==> config.mk <==
export PLATFORM = ihp-sg13g2
export DESIGN_NAME = if_fetch_ctrl_flat
export DESIGN_NICKNAME = d
export VERILOG_FILES = /design/src/rtl/if_fetch_ctrl_if.sv /design/src/rtl/if_fetch_ctrl.sv /design/src/flat_wrapper.sv
export SDC_FILE = /design/constraint.sdc
export NUM_CORES = 1
export LEC_CHECK = 0
export ABC_AREA = 0
export ABC_CLOCK_PERIOD_IN_PS = 2500
export BUFFER_PORTS_ARGS = -buffer_cell sg13g2_buf_2
export CAP_MARGIN = 0
export CORE_MARGIN = 20
export CORE_UTILIZATION = 55
export CTS_BUF_LIST = sg13g2_buf_8
export CTS_CLUSTER_DIAMETER = 50
export DETAILED_ROUTE_END_ITERATION = 6
export PLACE_DENSITY_LB_ADDON = 0.12
export SLEW_MARGIN = 20
export SYNTH_ARGS = -nofsm -noshare
export SYNTH_HDL_FRONTEND = slang
export SYNTH_SLANG_ARGS = --single-unit
export TNS_END_PERCENT = 10
==> constraint.sdc <==
create_clock -name clk -period 2.5 [get_ports clk]
set_clock_uncertainty 0.2 [all_clocks]
set_input_delay 0.75 -clock clk [delete_from_list [all_inputs] [get_ports clk]]
set_output_delay 0.75 -clock clk [all_outputs]
set_load 0.01 [all_outputs]
==> src/rtl/if_fetch_ctrl_if.sv <==
// Instruction-memory request/response bundle between the fetch sequencer and the memory.
// The memory accepts every request; the response arrives at least one cycle later.
interface if_fetch_ctrl_if;
  logic        req;
  logic [31:0] addr;
  logic        rvalid;
  logic [31:0] rdata;

  modport master (
    output req,
    output addr,
    input  rvalid,
    input  rdata
  );

  modport slave (
    input  req,
    input  addr,
    output rvalid,
    output rdata
  );
endinterface

==> src/rtl/if_fetch_ctrl.sv <==
// Fetch sequencer: one outstanding imem request, an output slot for IF/ID, delay-slot redirects
// and flush. Define IF_RANGE_CHECK_EN to turn bad fetch addresses into error nops.
module if_fetch_ctrl #(
  parameter logic [31:0] RESET_PC   = 32'h0000_3000,
  parameter int unsigned IMEM_WORDS = 4096
) (
  input  logic                  clk,
  input  logic                  reset,
  input  logic                  stall_i,
  input  logic                  redirect_i,
  input  logic [31:0]           redirect_pc_i,
  input  logic                  flush_i,
  input  logic [31:0]           flush_pc_i,
  if_fetch_ctrl_if.master       mem,
  output logic [31:0]           instr_o,
  output logic [31:0]           pc_o,
  output logic                  instr_valid_o,
  output logic                  fetch_err_o
);

  typedef enum logic [1:0] {StReq, StWait, StDrop} state_e;

  localparam logic [32:0] PcLimit = {1'b0, RESET_PC} + ({1'b0, 32'(IMEM_WORDS)} << 2);

  state_e      state_q, state_d;
  logic [31:0] fetch_pc_q, fetch_pc_d;
  logic [31:0] req_pc_q, req_pc_d;
  logic [31:0] instr_q, instr_d;
  logic [31:0] pc_q, pc_d;
  logic        valid_q, valid_d;
  logic        err_q, err_d;

  logic        consume, can_issue, range_bad, addr_err;

  assign consume   = valid_q && !stall_i;
  assign can_issue = !valid_q || !stall_i;
  assign range_bad = (fetch_pc_q[1:0] != 2'b00) || (fetch_pc_q < RESET_PC) ||
                     ({1'b0, fetch_pc_q} >= PcLimit);

`ifdef IF_RANGE_CHECK_EN
  assign addr_err = range_bad;
`else
  logic unused_range_bad;
  assign unused_range_bad = range_bad;
  assign addr_err         = 1'b0;
`endif

  assign mem.req  = (state_q == StReq) && can_issue && !flush_i && !reset && !addr_err;
  assign mem.addr = fetch_pc_q;

  always_comb begin
    state_d    = state_q;
    fetch_pc_d = fetch_pc_q;
    req_pc_d   = req_pc_q;
    instr_d    = instr_q;
    pc_d       = pc_q;
    valid_d    = valid_q;
    err_d      = err_q;

    // A consumed slot empties unless something below refills it this cycle.
    if (consume) begin
      valid_d = 1'b0;
    end

    unique case (state_q)
      StReq: begin
        if (flush_i) begin
          fetch_pc_d = flush_pc_i;
          valid_d    = 1'b0;
          err_d      = 1'b0;
        end else if (can_issue) begin
          if (addr_err) begin
            instr_d    = '0;
            pc_d       = fetch_pc_q;
            valid_d    = 1'b1;
            err_d      = 1'b1;
            fetch_pc_d = fetch_pc_q + 32'd4;
          end else begin
            // The address issuing now is the delay slot; the redirect takes effect after it.
            req_pc_d   = fetch_pc_q;
            fetch_pc_d = (redirect_i && consume) ? redirect_pc_i : fetch_pc_q + 32'd4;
            state_d    = StWait;
          end
        end
      end
      StWait: begin
        if (flush_i) begin
          fetch_pc_d = flush_pc_i;
          valid_d    = 1'b0;
          err_d      = 1'b0;
          state_d    = mem.rvalid ? StReq : StDrop;
        end else if (mem.rvalid) begin
          instr_d = mem.rdata;
          pc_d    = req_pc_q;
          valid_d = 1'b1;
          err_d   = 1'b0;
          state_d = StReq;
        end
      end
      StDrop: begin
        if (flush_i) begin
          fetch_pc_d = flush_pc_i;
          valid_d    = 1'b0;
          err_d      = 1'b0;
        end
        if (mem.rvalid) begin
          state_d = StReq;
        end
      end
      default: state_d = StReq;
    endcase
  end

  always_ff @(posedge clk) begin
    if (reset) begin
      state_q    <= StReq;
      fetch_pc_q <= RESET_PC;
      req_pc_q   <= RESET_PC;
      instr_q    <= '0;
      pc_q       <= RESET_PC;
      valid_q    <= 1'b0;
      err_q      <= 1'b0;
    end else begin
      state_q    <= state_d;
      fetch_pc_q <= fetch_pc_d;
      req_pc_q   <= req_pc_d;
      instr_q    <= instr_d;
      pc_q       <= pc_d;
      valid_q    <= valid_d;
      err_q      <= err_d;
    end
  end

  assign instr_o       = instr_q;
  assign pc_o          = pc_q;
  assign instr_valid_o = valid_q;
  assign fetch_err_o   = err_q;

endmodule

==> src/flat_wrapper.sv <==
// flat-port wrapper written by rule: the top's interface ports become plain ports
module if_fetch_ctrl_flat 
#(
  parameter logic [31:0] RESET_PC   = 32'h0000_3000,
  parameter int unsigned IMEM_WORDS = 4096
)
  (clk, reset, stall_i, redirect_i, redirect_pc_i, flush_i, flush_pc_i, instr_o, pc_o, instr_valid_o, fetch_err_o, mem_req, mem_addr, mem_rvalid, mem_rdata);
  if_fetch_ctrl_if mem_i ();
  input  logic clk;
  input  logic reset;
  input  logic stall_i;
  input  logic redirect_i;
  input  logic [31:0] redirect_pc_i;
  input  logic flush_i;
  input  logic [31:0] flush_pc_i;
  output logic [31:0] instr_o;
  output logic [31:0] pc_o;
  output logic instr_valid_o;
  output logic fetch_err_o;
  output wire logic [$bits(mem_i.req)-1:0] mem_req;
  output wire logic [$bits(mem_i.addr)-1:0] mem_addr;
  input wire logic [$bits(mem_i.rvalid)-1:0] mem_rvalid;
  input wire logic [$bits(mem_i.rdata)-1:0] mem_rdata;
  assign mem_req = mem_i.req;
  assign mem_addr = mem_i.addr;
  assign mem_i.rvalid = mem_rvalid;
  assign mem_i.rdata = mem_rdata;
  if_fetch_ctrl #(.RESET_PC(RESET_PC), .IMEM_WORDS(IMEM_WORDS)) u_core (.clk(clk), .reset(reset), .stall_i(stall_i), .redirect_i(redirect_i), .redirect_pc_i(redirect_pc_i), .flush_i(flush_i), .flush_pc_i(flush_pc_i), .mem(mem_i), .instr_o(instr_o), .pc_o(pc_o), .instr_valid_o(instr_valid_o), .fetch_err_o(fetch_err_o));
endmodule
# [Yosys cells after proc, flatten, opt, wreduce, memory -nomap -nowiden]
# Index checks and enable logic that the tools add are counted.
[word_totals] reg_bits=132 latch_bits=0 mem_bits_rw=0 rom_bits=0 inputBits=102 wordCells=57 mem_count=0
[op_classes] add_sub_neg=1 n_mul=0 div_mod_pow=0 magnitude_cmp=0 n_eq_ne=8 shift=0 mux=20 bitwise=1 n_reduce_logical=20
[ops] op="32-bit two-way mux" count=4
[ops] op="32-bit case mux with 2 select lines" count=1
[ops] op="32-bit by 3-bit adder with 32-bit output, second input constant" count=1
[ops] op="3-bit AND reduction" count=4
[ops] op="2-bit two-way mux" count=5
[ops] op="1-bit two-way mux" count=7
[ops] op="2-bit by 1-bit != test with 1-bit output, second input constant" count=3
[ops] op="2-bit case mux with 3 select lines" count=1
[ops] op="1-bit logical AND" count=5
[ops] op="1-bit logical NOT" count=4
[ops] op="1-bit case mux with 2 select lines" count=2
[ops] op="2-bit OR reduction" count=2
[ops] op="3-bit by 2-bit != test with 1-bit output, second input constant" count=1
[ops] op="3-bit != test, second input constant" count=1
[ops] op="3-bit nonzero test" count=1
[ops] op="2-bit by 1-bit == test with 1-bit output, second input constant" count=1
[ops] op="2-bit == test, second input constant" count=1
[ops] op="2-bit logical NOT" count=1
[ops] op="2-bit != test, second input constant" count=1
[ops] op="2-bit AND reduction" count=1
[ops] op="2-bit nonzero test" count=1
[ops] op="1-bit logical OR" count=1
[ops] op="1-bit inverter" count=1

# [Logic depth before layout (Yosys ltp)]
# Gate-level depths: netlist (run 1).
[logic_depth] ltp_word=7 depth_mapped=9 mapped_depth_nobuf=5

# [Worst setup path before layout (run 1)]
# Ideal clock, no wire load.
[synth_path] kind="in2out" from="input flush_i" to="output mem_req" arrival_time_ps=1471 required_ps=1550 path_slack_ps=79 path_stages=6 cell_sequence="buf_2 > nor3_1 > buf_2 > nand2_2 > buf_2 > nor2_1"
[synth_between] elab_chain_cells=3
[synth_lines] element="start: declaration" line="flat_wrapper.sv:14" text="input logic flush_i;"
[synth_lines] element="1-bit logical NOT" line="if_fetch_ctrl.sv:48" text="assign mem.req = (state_q == StReq) && can_issue && !flush_i && !reset && !addr_err;"
[synth_lines] element="1-bit logical AND (2 in a row)" line="if_fetch_ctrl.sv:48"
[synth_lines] element="end: declaration" line="flat_wrapper.sv:20" text="output wire logic [$bits(mem_i.req)-1:0] mem_req;"
# Every way passes these cells.

# [Worst setup path after layout (run 1)]
# Ends and elaborated chain as after synthesis.

==> results.toml, run 1 <==
[timing]
max_freq_ghz = 0.4551
finalHoldViolCount = 0
setup_viol = 0
relSlewSlack = 0.8488
min_period_over_period = 0.8788
fin_crit_ns = 2.197
timing.final.ws_setup_ns = 0.3029
drv_slew = 0
rsz0062_at_grt = "false"
drv_fanout = 1
tightestPinTransition_ns = 0.3791
tns_ns = 0

[cells_and_area]
fin_nets = 1299
multiInputGateArea_um2 = 5147
syn_to_final_growth_pct = 32.13
n_fill_cell = 1018
seq_area_um2 = 6418
n_antenna_cell = 0
drive_gt1_frac = 0.2154

[place]
io_buffers = 199
dp_hpwl_um = 24310
gp_congestion = 0.5966
dp_slack_ns = 0.2181

[synth]
synth_cell_types = 33
synth_flop_cell = "dfrbpq_1"
synth_top_cell_area_share = 0.5212
syn_area_um2 = 12310
netlist_top_cells_count = "nand2_1, dfrbpq_1, a21oi_1"
yosys_register_bits = 131
syn_inst = 797
yosysWarnings = 1
synth.most_common_cell = "nand2_1"
netlist.top_cell.by_area = "dfrbpq_1"
avgSynthCellArea_um2 = 15.45
yosys-top-cells-area = "dfrbpq_1, nand2_1, a21oi_1, buf_1, o21ai_1"
ys_seq_area_frac = 0.5212

[die]
coreArea_um2 = 21440
die_h_um = 189.6
initial_core_util = 0.5743
io_pins = 201
die_area_um2 = 35960
num_rows = 38
die_w_um = 189.6
taps = 0

[power_and_ir_drop]
comb_power_share = 0.067
p_sw_frac = 0.1777
ir_drop_mv = 7.662
power_switching_w = 0.0009773
intPower_w = 0.004522
power_frac_clock = 0.387
seqPwrFrac = 0.545
p_per_area_nw_per_um2 = 338.0
p_leak_nw = 412.5

[detailed_routing]
wl_per_cell_um = 25.66
vias_per_cell = 5.553
dr.pass1.iters = 4
dr_wl_metal4_um = 940
drt_wl_total_um = 30740
antenna_left = 0
drc = 0
route.metal3.wl_um = 13880
drt_iter0_drc = 405
via_count = 6652
wl_metal2_um = 15840

[clocking]
clock-sinks = 131
clock_latency_ns = 0.31
ctsHtreeMaxLevel = 5
cts_buffer_depth = 3
cts_tree = "built"
cts_setup_buffers = 0
postCtsHoldBufs = 0
clk_pin_slew_worst_paths_ns = 0.02
root_buffer = "buf_8"
post_cts_resized = 0
numCtsBuffers = 49

[grt]
grt_pass1_vias = 6798
groute.usage.overall = 0.1135
gr-total-overflow = 0
antenna_found_initial = 0
grt_max_degree = 17
grt_pass1_wl_um = 46840

[critical_path]
worst_path_most_repeated_cell = "buf_2"
path_class = "in -> out"
worst_path_max_delay_cell = "nor3_1"
crit_chain = "buf_2 > nor3_1 > nand2_2 > nor2_1 > buf_2"
crit_path_end_kind = "output port"
cp-start-kind = "primary input"
arrival_ns = 1.25
worst_r2r_path_depth = 8
cpPeakStageDelay_ns = 0.14
cp.required_ns = 1.55
cp_max_fo = 3

[run_status]
outcome = "finished, violations left"
failed_checks = "fanout limit"

[worst_hold_path]
hp-class = "reg -> reg"
hold-path-cell-count = 2

[flow_run]
maxCapViolCount = 0
final timing paths:
check,to,slack (ns),from
max,mem_req,0.30,flush_i
min reg2reg,u_core.pc_o[18],0.09,u_core.req_pc_q[18]
min,u_core.pc_o[18],0.09,u_core.req_pc_q[18]
max reg2reg,u_core.mem.addr[13],0.73,u_core.state_q[0]
power by group through the flow:
stage	Sequential, W	Combinational, W	Clock (W)
floorplan	0.00300	0.000202	0
global placement	0.00302	0.000360	0
detailed placement	0.00302	0.000364	0
CTS	0.00300	0.000366	0.00213
global route	0.00301	0.000412	0.00224
finish	0.00300	0.000371	0.00213
registers in the layout (all words and copies together) (netlist names):
register              flops
u_core.mem.addr          32
u_core.state_q            2
u_core.pc_o              32
u_core.instr_o           32
u_core.instr_valid_o      1
u_core.req_pc_q          32
metal layers:
metal   global-route usage  part of all wire
Metal2              0.2824              0.52
Metal3              0.1826              0.45
Metal4           0.0003718             0.031
Metal5                   0            0.0027
metrics by stage:
stage | utilization | area, µm² | cells | total power (W) | hold slack (ns)
after global routing | 0.7588 | 16270 | 1198 | 0.005659 | 0.09713
after floorplan | - | 13260 | 927 | 0.003205 | 0.07331
after CTS | 0.7588 | 16270 | 1198 | 0.005499 | 0.08948
after detailed placement | 0.7042 | 15100 | 1146 | 0.003383 | 0.08221
final | 0.7588 | 16270 | 1198 | 0.005499 | 0.08873
after global placement | 0.7042 | 15100 | 1146 | 0.003378 | 0.08016
critical path: cells and delay by family:
family,cells,cell delay (ns)
simple gates,3,0.34
buf+inv,2,0.16
area by class of cell:
type                            count  area share
Timing Repair Buffer              291      0.1527
Clock inverter                      3    0.001004
Clock buffer                       49     0.07103
Sequential cell                   131      0.3944
Inverter                           17    0.005687
Multi-Input combinational cell    575      0.3163
Tie cell                          132     0.05888
cells in the final DEF (no fill, tap or decap), types with 16 or more instances in the layout:
cell type,Yosys,routed
a21o_1,17,17
a21oi_1,128,128
buf_1,48,86
buf_2,19,205
buf_8,2,49
dfrbpq_1,131,131
inv_1,17,20
nand2_1,211,211
nand3_1,29,29
nor2_1,20,20
nor3_1,16,16
o21ai_1,33,33
tiehi,1,131
logic make-up after synthesis:
| group | share of synthesized area |
|---|---|
| AND/OR/NAND/NOR | 0.2453 |
| AO/OA/AOI/OAI | 0.1641 |
| flip-flops | 0.5212 |
| buffers and inverters | 0.05968 |
| multiplexers | 0.007367 |
| other | 0.001179 |
| XOR/XNOR | 0.001179 |
No activity file was read; power rests on OpenSTA's default activity.
==> run 2: changes to the inputs <==
--- a/config.mk
+++ b/config.mk
@@ -5,13 +5,12 @@
 export SDC_FILE = /design/constraint.sdc
 export NUM_CORES = 1
 export LEC_CHECK = 0
-export ABC_AREA = 0
+export ABC_AREA = 1
 export ABC_CLOCK_PERIOD_IN_PS = 2500
 export BUFFER_PORTS_ARGS = -buffer_cell sg13g2_buf_2
 export CAP_MARGIN = 0
 export CORE_MARGIN = 20
-export CORE_UTILIZATION = 55
-export CTS_BUF_LIST = sg13g2_buf_8
+export CORE_UTILIZATION = 53
 export CTS_CLUSTER_DIAMETER = 50
 export DETAILED_ROUTE_END_ITERATION = 6
 export PLACE_DENSITY_LB_ADDON = 0.12
==> run 2 against run 1 <==
  * The run ends with fanout limit, setup timing unresolved
  * Worst setup slack worse by 0.45 ns
  * Total power up 13%
  * Register-to-register slack worse by 0.88 ns
  * Sequential power up 2%
  * Critical path depth up 10
  * Clock power up 25%
  * Flip-flop and latch count unchanged
  * Routed wire length down 12%
  * Via count down 9.8%
  * Critical endpoint is now u_core.mem.addr[31]
  * Largest power group unchanged
==> results.toml, run 2 <==
[timing]
timing.final.ws_setup_ns = -0.1477
min_period_over_period = 1.059
finalHoldViolCount = 0
tns_ns = -0.4349
relSlewSlack = 0.8622
drv_slew = 0
max_freq_ghz = 0.3777
setup_viol = 5
drv_fanout = 1
fin_crit_ns = 2.648
rsz0062_at_grt = "true"
tightestPinTransition_ns = 0.3455

[power_and_ir_drop]
ir_drop_mv = 13.63
p_leak_nw = 388.4
p_per_area_nw_per_um2 = 386.8

[critical_path]
crit_path_end_kind = "flop"
path_class = "reg -> reg"
worst_path_max_delay_cell = "nand4_1"
cpPeakStageDelay_ns = 0.23
crit_buf_inv = 1
reg2reg_slack_ns = -0.15
crit_chain = "nand3_1 > nor3_2 > nand4_1 > buf_2 > nor3_2 > nand4_1 > nor3_2 > nand4_1 > nor3_2 > nand4_1 > nor3_2 > nand3_1 > nand2_1 > nand3_1 > a21oi_1"
cp_max_fo = 4
cp-start-kind = "flop"
cp.required_ns = 2.53
arrival_ns = 2.68
worst_path_most_repeated_cell = "nor3_2"
path_delay_family = "simple AND/OR/NAND/NOR gates"

[place]
place_area_um2 = 14370
gp_congestion = 0.5955
io_buffers = 199
placed_cells = 1073
dp_hpwl_um = 21140

[detailed_routing]
dr.pass1.iters = 4
drc = 0
wl_metal2_um = 13590
dr_wl_metal4_um = 398
antenna_left = 0
wl_per_cell_um = 23.81
via_count = 6002
route.metal3.wl_um = 13150
drt_wl_total_um = 27160
vias_per_cell = 5.260
drt_iter0_drc = 312

[cells_and_area]
final_cells = 1141
final_common_cell = "buf_2"
final_area_um2 = 16020
final_cell_mix = "buf_2, tiehi, dfrbpq_1"
syn_to_final_growth_pct = 42.53
fin_nets = 1242
n_fill_cell = 865
drive_gt1_frac = 0.2340
n_antenna_cell = 0

[synth]
netlist_top_cells_count = "dfrbpq_1, inv_1, o21ai_1"
synth_top_cell_area_share = 0.5711
synth_flop_cell = "dfrbpq_1"
avgSynthCellArea_um2 = 16.19
yosys-top-cells-area = "dfrbpq_1, o21ai_1, a21oi_1, inv_1, a221oi_1"
yosysWarnings = 1
ys_seq_area_frac = 0.5711
netlist.top_cell.by_area = "dfrbpq_1"
yosys_register_bits = 131
synth_cell_types = 25
syn_inst = 694
syn_area_um2 = 11240
synth.most_common_cell = "dfrbpq_1"

[grt]
grt_pass1_vias = 6149
grt_max_degree = 17
antenna_found_initial = 0
gr-total-overflow = 0
groute.usage.overall = 0.1043
grt_pass1_wl_um = 40650

[die]
die_w_um = 185.6
die_area_um2 = 34450
num_rows = 37
die_h_um = 185.6
taps = 0
io_pins = 201
coreArea_um2 = 20340
initial_core_util = 0.5524

[clocking]
numCtsBuffers = 49
ctsHtreeMaxLevel = 5
root_buffer = "buf_8"
clk_pin_slew_worst_paths_ns = 0.02
clock_latency_ns = 0.36
cts_buffer_depth = 3
postCtsHoldBufs = 0
clock-sinks = 131
cts_tree = "built"

[run_status]
failed_checks = "fanout limit, setup timing"
outcome = "finished, violations left"

[flow_run]
maxCapViolCount = 0

[worst_hold_path]
hp-class = "reg -> reg"
==> run 2: cell types whose count changed after synthesis, sizes merged, moves of 10 or more <==
cell	change
a21o	-13
and2	-12
nor3	-11
nand2	-176
nand4	-10
inv	+103
buf	-21
a21oi	-17
a221oi	+24
o21ai	+87
==> run 2: cell families (layout without fill, tap and decap cells) <==
family | count (synthesis) | in the layout | synth area share
simple gates | 104 | 104 | 0.08122
flops | 131 | 131 | 0.5711
other cells | 2 | 132 | 0.001292
buf+inv | 171 | 488 | 0.09172
compound gates | 283 | 283 | 0.2507
xor+xnor | 3 | 3 | 0.003875
==> run 2: worst register-to-register path, stage by stage, from the launching register on <==
cell	delay, ns
dfrbpq_2	0.19
nand3_1	0.12
nor3_2	0.14
nand4_1	0.11
buf_2	0.11
nor3_2	0.12
nand4_1	0.19
nor3_2	0.17
nand4_1	0.23
nor3_2	0.17
nand4_1	0.21
nor3_2	0.16
nand3_1	0.15
nand2_1	0.07
nand3_1	0.10
a21oi_1	0.09
==> run 2: layout make-up <==
type                            count  area, µm²  share of cell area
Inverter                          120      653.2             0.04078
Clock buffer                       49       1504             0.09392
Sequential cell                   131       6421              0.4009
Timing Repair Buffer              316       2689              0.1679
Tie cell                          132      958.0             0.05982
Multi-Input combinational cell    390       3774              0.2356
Clock inverter                      3      16.33            0.001020
==> run 2: metrics by stage <==
stage | setup WS [ns] | total power (W) | hold slack [ns] | utilization
finish | -0.1477 | 0.006195 | 0.08607 | 0.7874
global route | -0.3068 | 0.006379 | 0.09463 | 0.7874
CTS | 0.02632 | 0.006198 | 0.06898 | 0.7821
detailed placement | -0.006900 | 0.003544 | 0.07628 | 0.7063
global placement | 0.1178 | 0.003536 | 0.07403 | 0.7056
floorplan | -0.06167 | 0.003318 | 0.06751 | -
==> run 2: timing repair <==
item | 4_1_cts | 5_1_grt
endpoints found under the setup margin | 2 | 8
pin swaps | 1 | 9
resized for setup | 0 | 2
setup buffers | 2 | 14
==> run 2: path summary, 6_finish.rpt <==
kind                            from             endpoint  cells after the start
hold / removal    u_core.req_pc_q[7]       u_core.pc_o[7]                      2
hold reg to reg   u_core.req_pc_q[7]       u_core.pc_o[7]                      2
setup reg to reg  u_core.mem.addr[3]  u_core.mem.addr[31]                     15
setup / recovery  u_core.mem.addr[3]  u_core.mem.addr[31]                     15
==> run 2: layer usage <==
layer,global-route usage,part of all wire
Metal2,0.2396,0.50
Metal3,0.1831,0.48
Metal4,0,0.015
Metal5,0,0.00074
==> run 2: power by group <==
part           internal, W  switching [W]  total, W
Combinational     0.000189       0.000284  0.000473
Sequential         0.00300      0.0000604   0.00307
Clock              0.00190       0.000761   0.00266
==> run 3: changes to the inputs <==
--- a/config.mk
+++ b/config.mk
@@ -10,10 +10,13 @@
 export BUFFER_PORTS_ARGS = -buffer_cell sg13g2_buf_2
 export CAP_MARGIN = 0
 export CORE_MARGIN = 20
-export CORE_UTILIZATION = 53
+export CORE_UTILIZATION = 54
+export CTS_BUF_LIST = sg13g2_buf_4 sg13g2_buf_8
 export CTS_CLUSTER_DIAMETER = 50
 export DETAILED_ROUTE_END_ITERATION = 6
+export GPL_TIMING_DRIVEN = 0
 export PLACE_DENSITY_LB_ADDON = 0.12
+export SKIP_LAST_GASP = 1
 export SLEW_MARGIN = 20
 export SYNTH_ARGS = -nofsm -noshare
 export SYNTH_HDL_FRONTEND = slang
==> run 3 against run 2 <==
  * The flow still finishes with violations (fanout limit, setup timing)
  * Count of clock-buffer cells in the layout unchanged
  * Flip-flop and latch count unchanged
  * Via count up 13%
  * Fmax down 7.1%
  * Global-route usage up 2.1 points
  * First-iteration DRC count up 29%
  * Sequential power about the same
  * Cell area up 0.43%
  * Largest power group unchanged
==> results.toml, run 3 (synthesized netlist as in run 2, its figures left out) <==
[power_and_ir_drop]
comb_power_share = 0.090
p_leak_nw = 366.8
power.total_w = 0.005735
power_frac_clock = 0.376
intPower_w = 0.004633
ir_drop_mv = 6.111
p_per_area_nw_per_um2 = 356.6
power_switching_w = 0.001102
seqPwrFrac = 0.535
p_sw_frac = 0.1922

[timing]
relSlewSlack = 0.8967
setup_viol = 16
timing.final.ws_setup_ns = -0.3487
fin_crit_ns = 2.849
finalHoldViolCount = 0
tightestPinTransition_ns = 0.2591
drv_slew = 0
rsz0062_at_grt = "true"
drv_fanout = 1
hold_slack_ns = 0.08373
min_period_over_period = 1.139
max_freq_ghz = 0.3510

[place]
gp_congestion = 0.5826
io_buffers = 198
dp_hpwl_um = 23570

[critical_path]
cp.required_ns = 2.47
arrival_ns = 2.82
path_class = "reg -> reg"
cp-start-kind = "flop"
worst_path_most_repeated_cell = "buf_1"
worst_path_max_delay_cell = "dfrbpq_2"
crit_buf_inv = 19
crit_path_end_kind = "flop"
cpPeakStageDelay_ns = 0.19
cp_max_fo = 3
path_delay_family = "buffers and inverters"

[die]
die_area_um2 = 33950
initial_core_util = 0.5579
die_h_um = 184.3
num_rows = 37
taps = 0
die_w_um = 184.3
coreArea_um2 = 20140
io_pins = 201

[detailed_routing]
vias_per_cell = 5.632
drt_wl_total_um = 33110
dr.pass1.iters = 4
via_count = 6758
drc = 0
wl_per_cell_um = 27.59
antenna_left = 0
drt_iter0_drc = 403

[clocking]
clock-sinks = 131
numCtsBuffers = 49
clock_latency_ns = 0.30
cts_tree = "built"
ctsHtreeMaxLevel = 5
cts_buffer_depth = 3
clk_pin_slew_worst_paths_ns = 0.03
root_buffer = "buf_8"

[cells_and_area]
final_cell_mix = "buf_2, buf_1, tiehi"
n_antenna_cell = 0
n_fill_cell = 830
drive_gt1_frac = 0.2217
final_common_cell = "buf_2"
syn_to_final_growth_pct = 43.15
fin_nets = 1301

[grt]
antenna_found_initial = 0
grt_pass1_vias = 6656
grt_max_degree = 17
grt_pass1_wl_um = 47310
gr-total-overflow = 0
groute.usage.overall = 0.1257

[flow_run]
maxCapViolCount = 0

[run_status]
outcome = "finished, violations left"
failed_checks = "fanout limit, setup timing"

[worst_hold_path]
hp-class = "reg -> reg"
## run 3: area by class of cell
class                   count  area [µm²]  area share
flip-flops and latches    131        6423      0.3993
multi-input cells         390        3785      0.2353
repair buffers            324        2716      0.1689
clock buffers              49        1156     0.07186
tie cells                 132       958.0     0.05956
inverters                 120       653.2     0.04061
plain buffers              51       377.4     0.02346
clock inverters             3       16.33    0.001015
## run 3: power groups by stage
stage	Sequential [W]	Combinational [W]	Clock (W)
2_1_floorplan	0.00309	0.000231	0
3_3_place_gp	0.00308	0.000444	0
3_5_place_dp	0.00308	0.000475	0
4_1_cts	0.00306	0.000491	0.00214
5_1_grt	0.00307	0.000566	0.00225
6_report	0.00307	0.000515	0.00215
## run 3: layer usage
metal	share of wire	global-route usage	wire length [µm]	up-vias
Metal1	-	-	-	3372
Metal2	0.48	0.3109	15990	3047
Metal3	0.44	0.1969	14540	327
Metal4	0.076	0.009085	2526	12
Metal5	0.0015	0	51	-
## run 3: worst min-delay path: cells and delay by family (launching register included)
kind	cells	cell delay (ns)
AOI/OAI and AO/OA	1	0.05
DFF	1	0.17
buffers and inverters	1	0.03
## run 3: per-stage QoR
stage	cells	TNS [ns]	instance area [µm²]	setup WS, ns	util
after floorplan	824	-0.1190	12180	-0.06167	-
final	1200	-2.598	16080	-0.3487	0.7986
after global routing	1200	-4.971	16080	-0.4155	0.7986
after CTS	1184	-0.4843	15960	-0.08127	0.7924
after detailed placement	1071	-3.687	14330	-0.5298	0.7116
after global placement	1022	-3.235	13980	-0.4985	0.6940
## run 3: repair_timing
item | CTS | global route
gates resized for setup | 6 | 3
endpoints found under the setup margin | 11 | 18
setup buffers | 61 | 25
pin swaps | 13 | 15
hold buffers | 0 | 0
## run 3: path summary, 6_finish.rpt
| check | from | depth (start not counted) | slack [ns] | to |
|---|---|---|---|---|
| min reg2reg | u_core.req_pc_q[4] | 2 | 0.08 | u_core.pc_o[4] |
| max | u_core.mem.addr[3] | 26 | -0.35 | u_core.mem.addr[9] |
| max reg2reg | u_core.mem.addr[3] | 26 | -0.35 | u_core.mem.addr[9] |
| min | u_core.req_pc_q[4] | 2 | 0.08 | u_core.pc_o[4] |
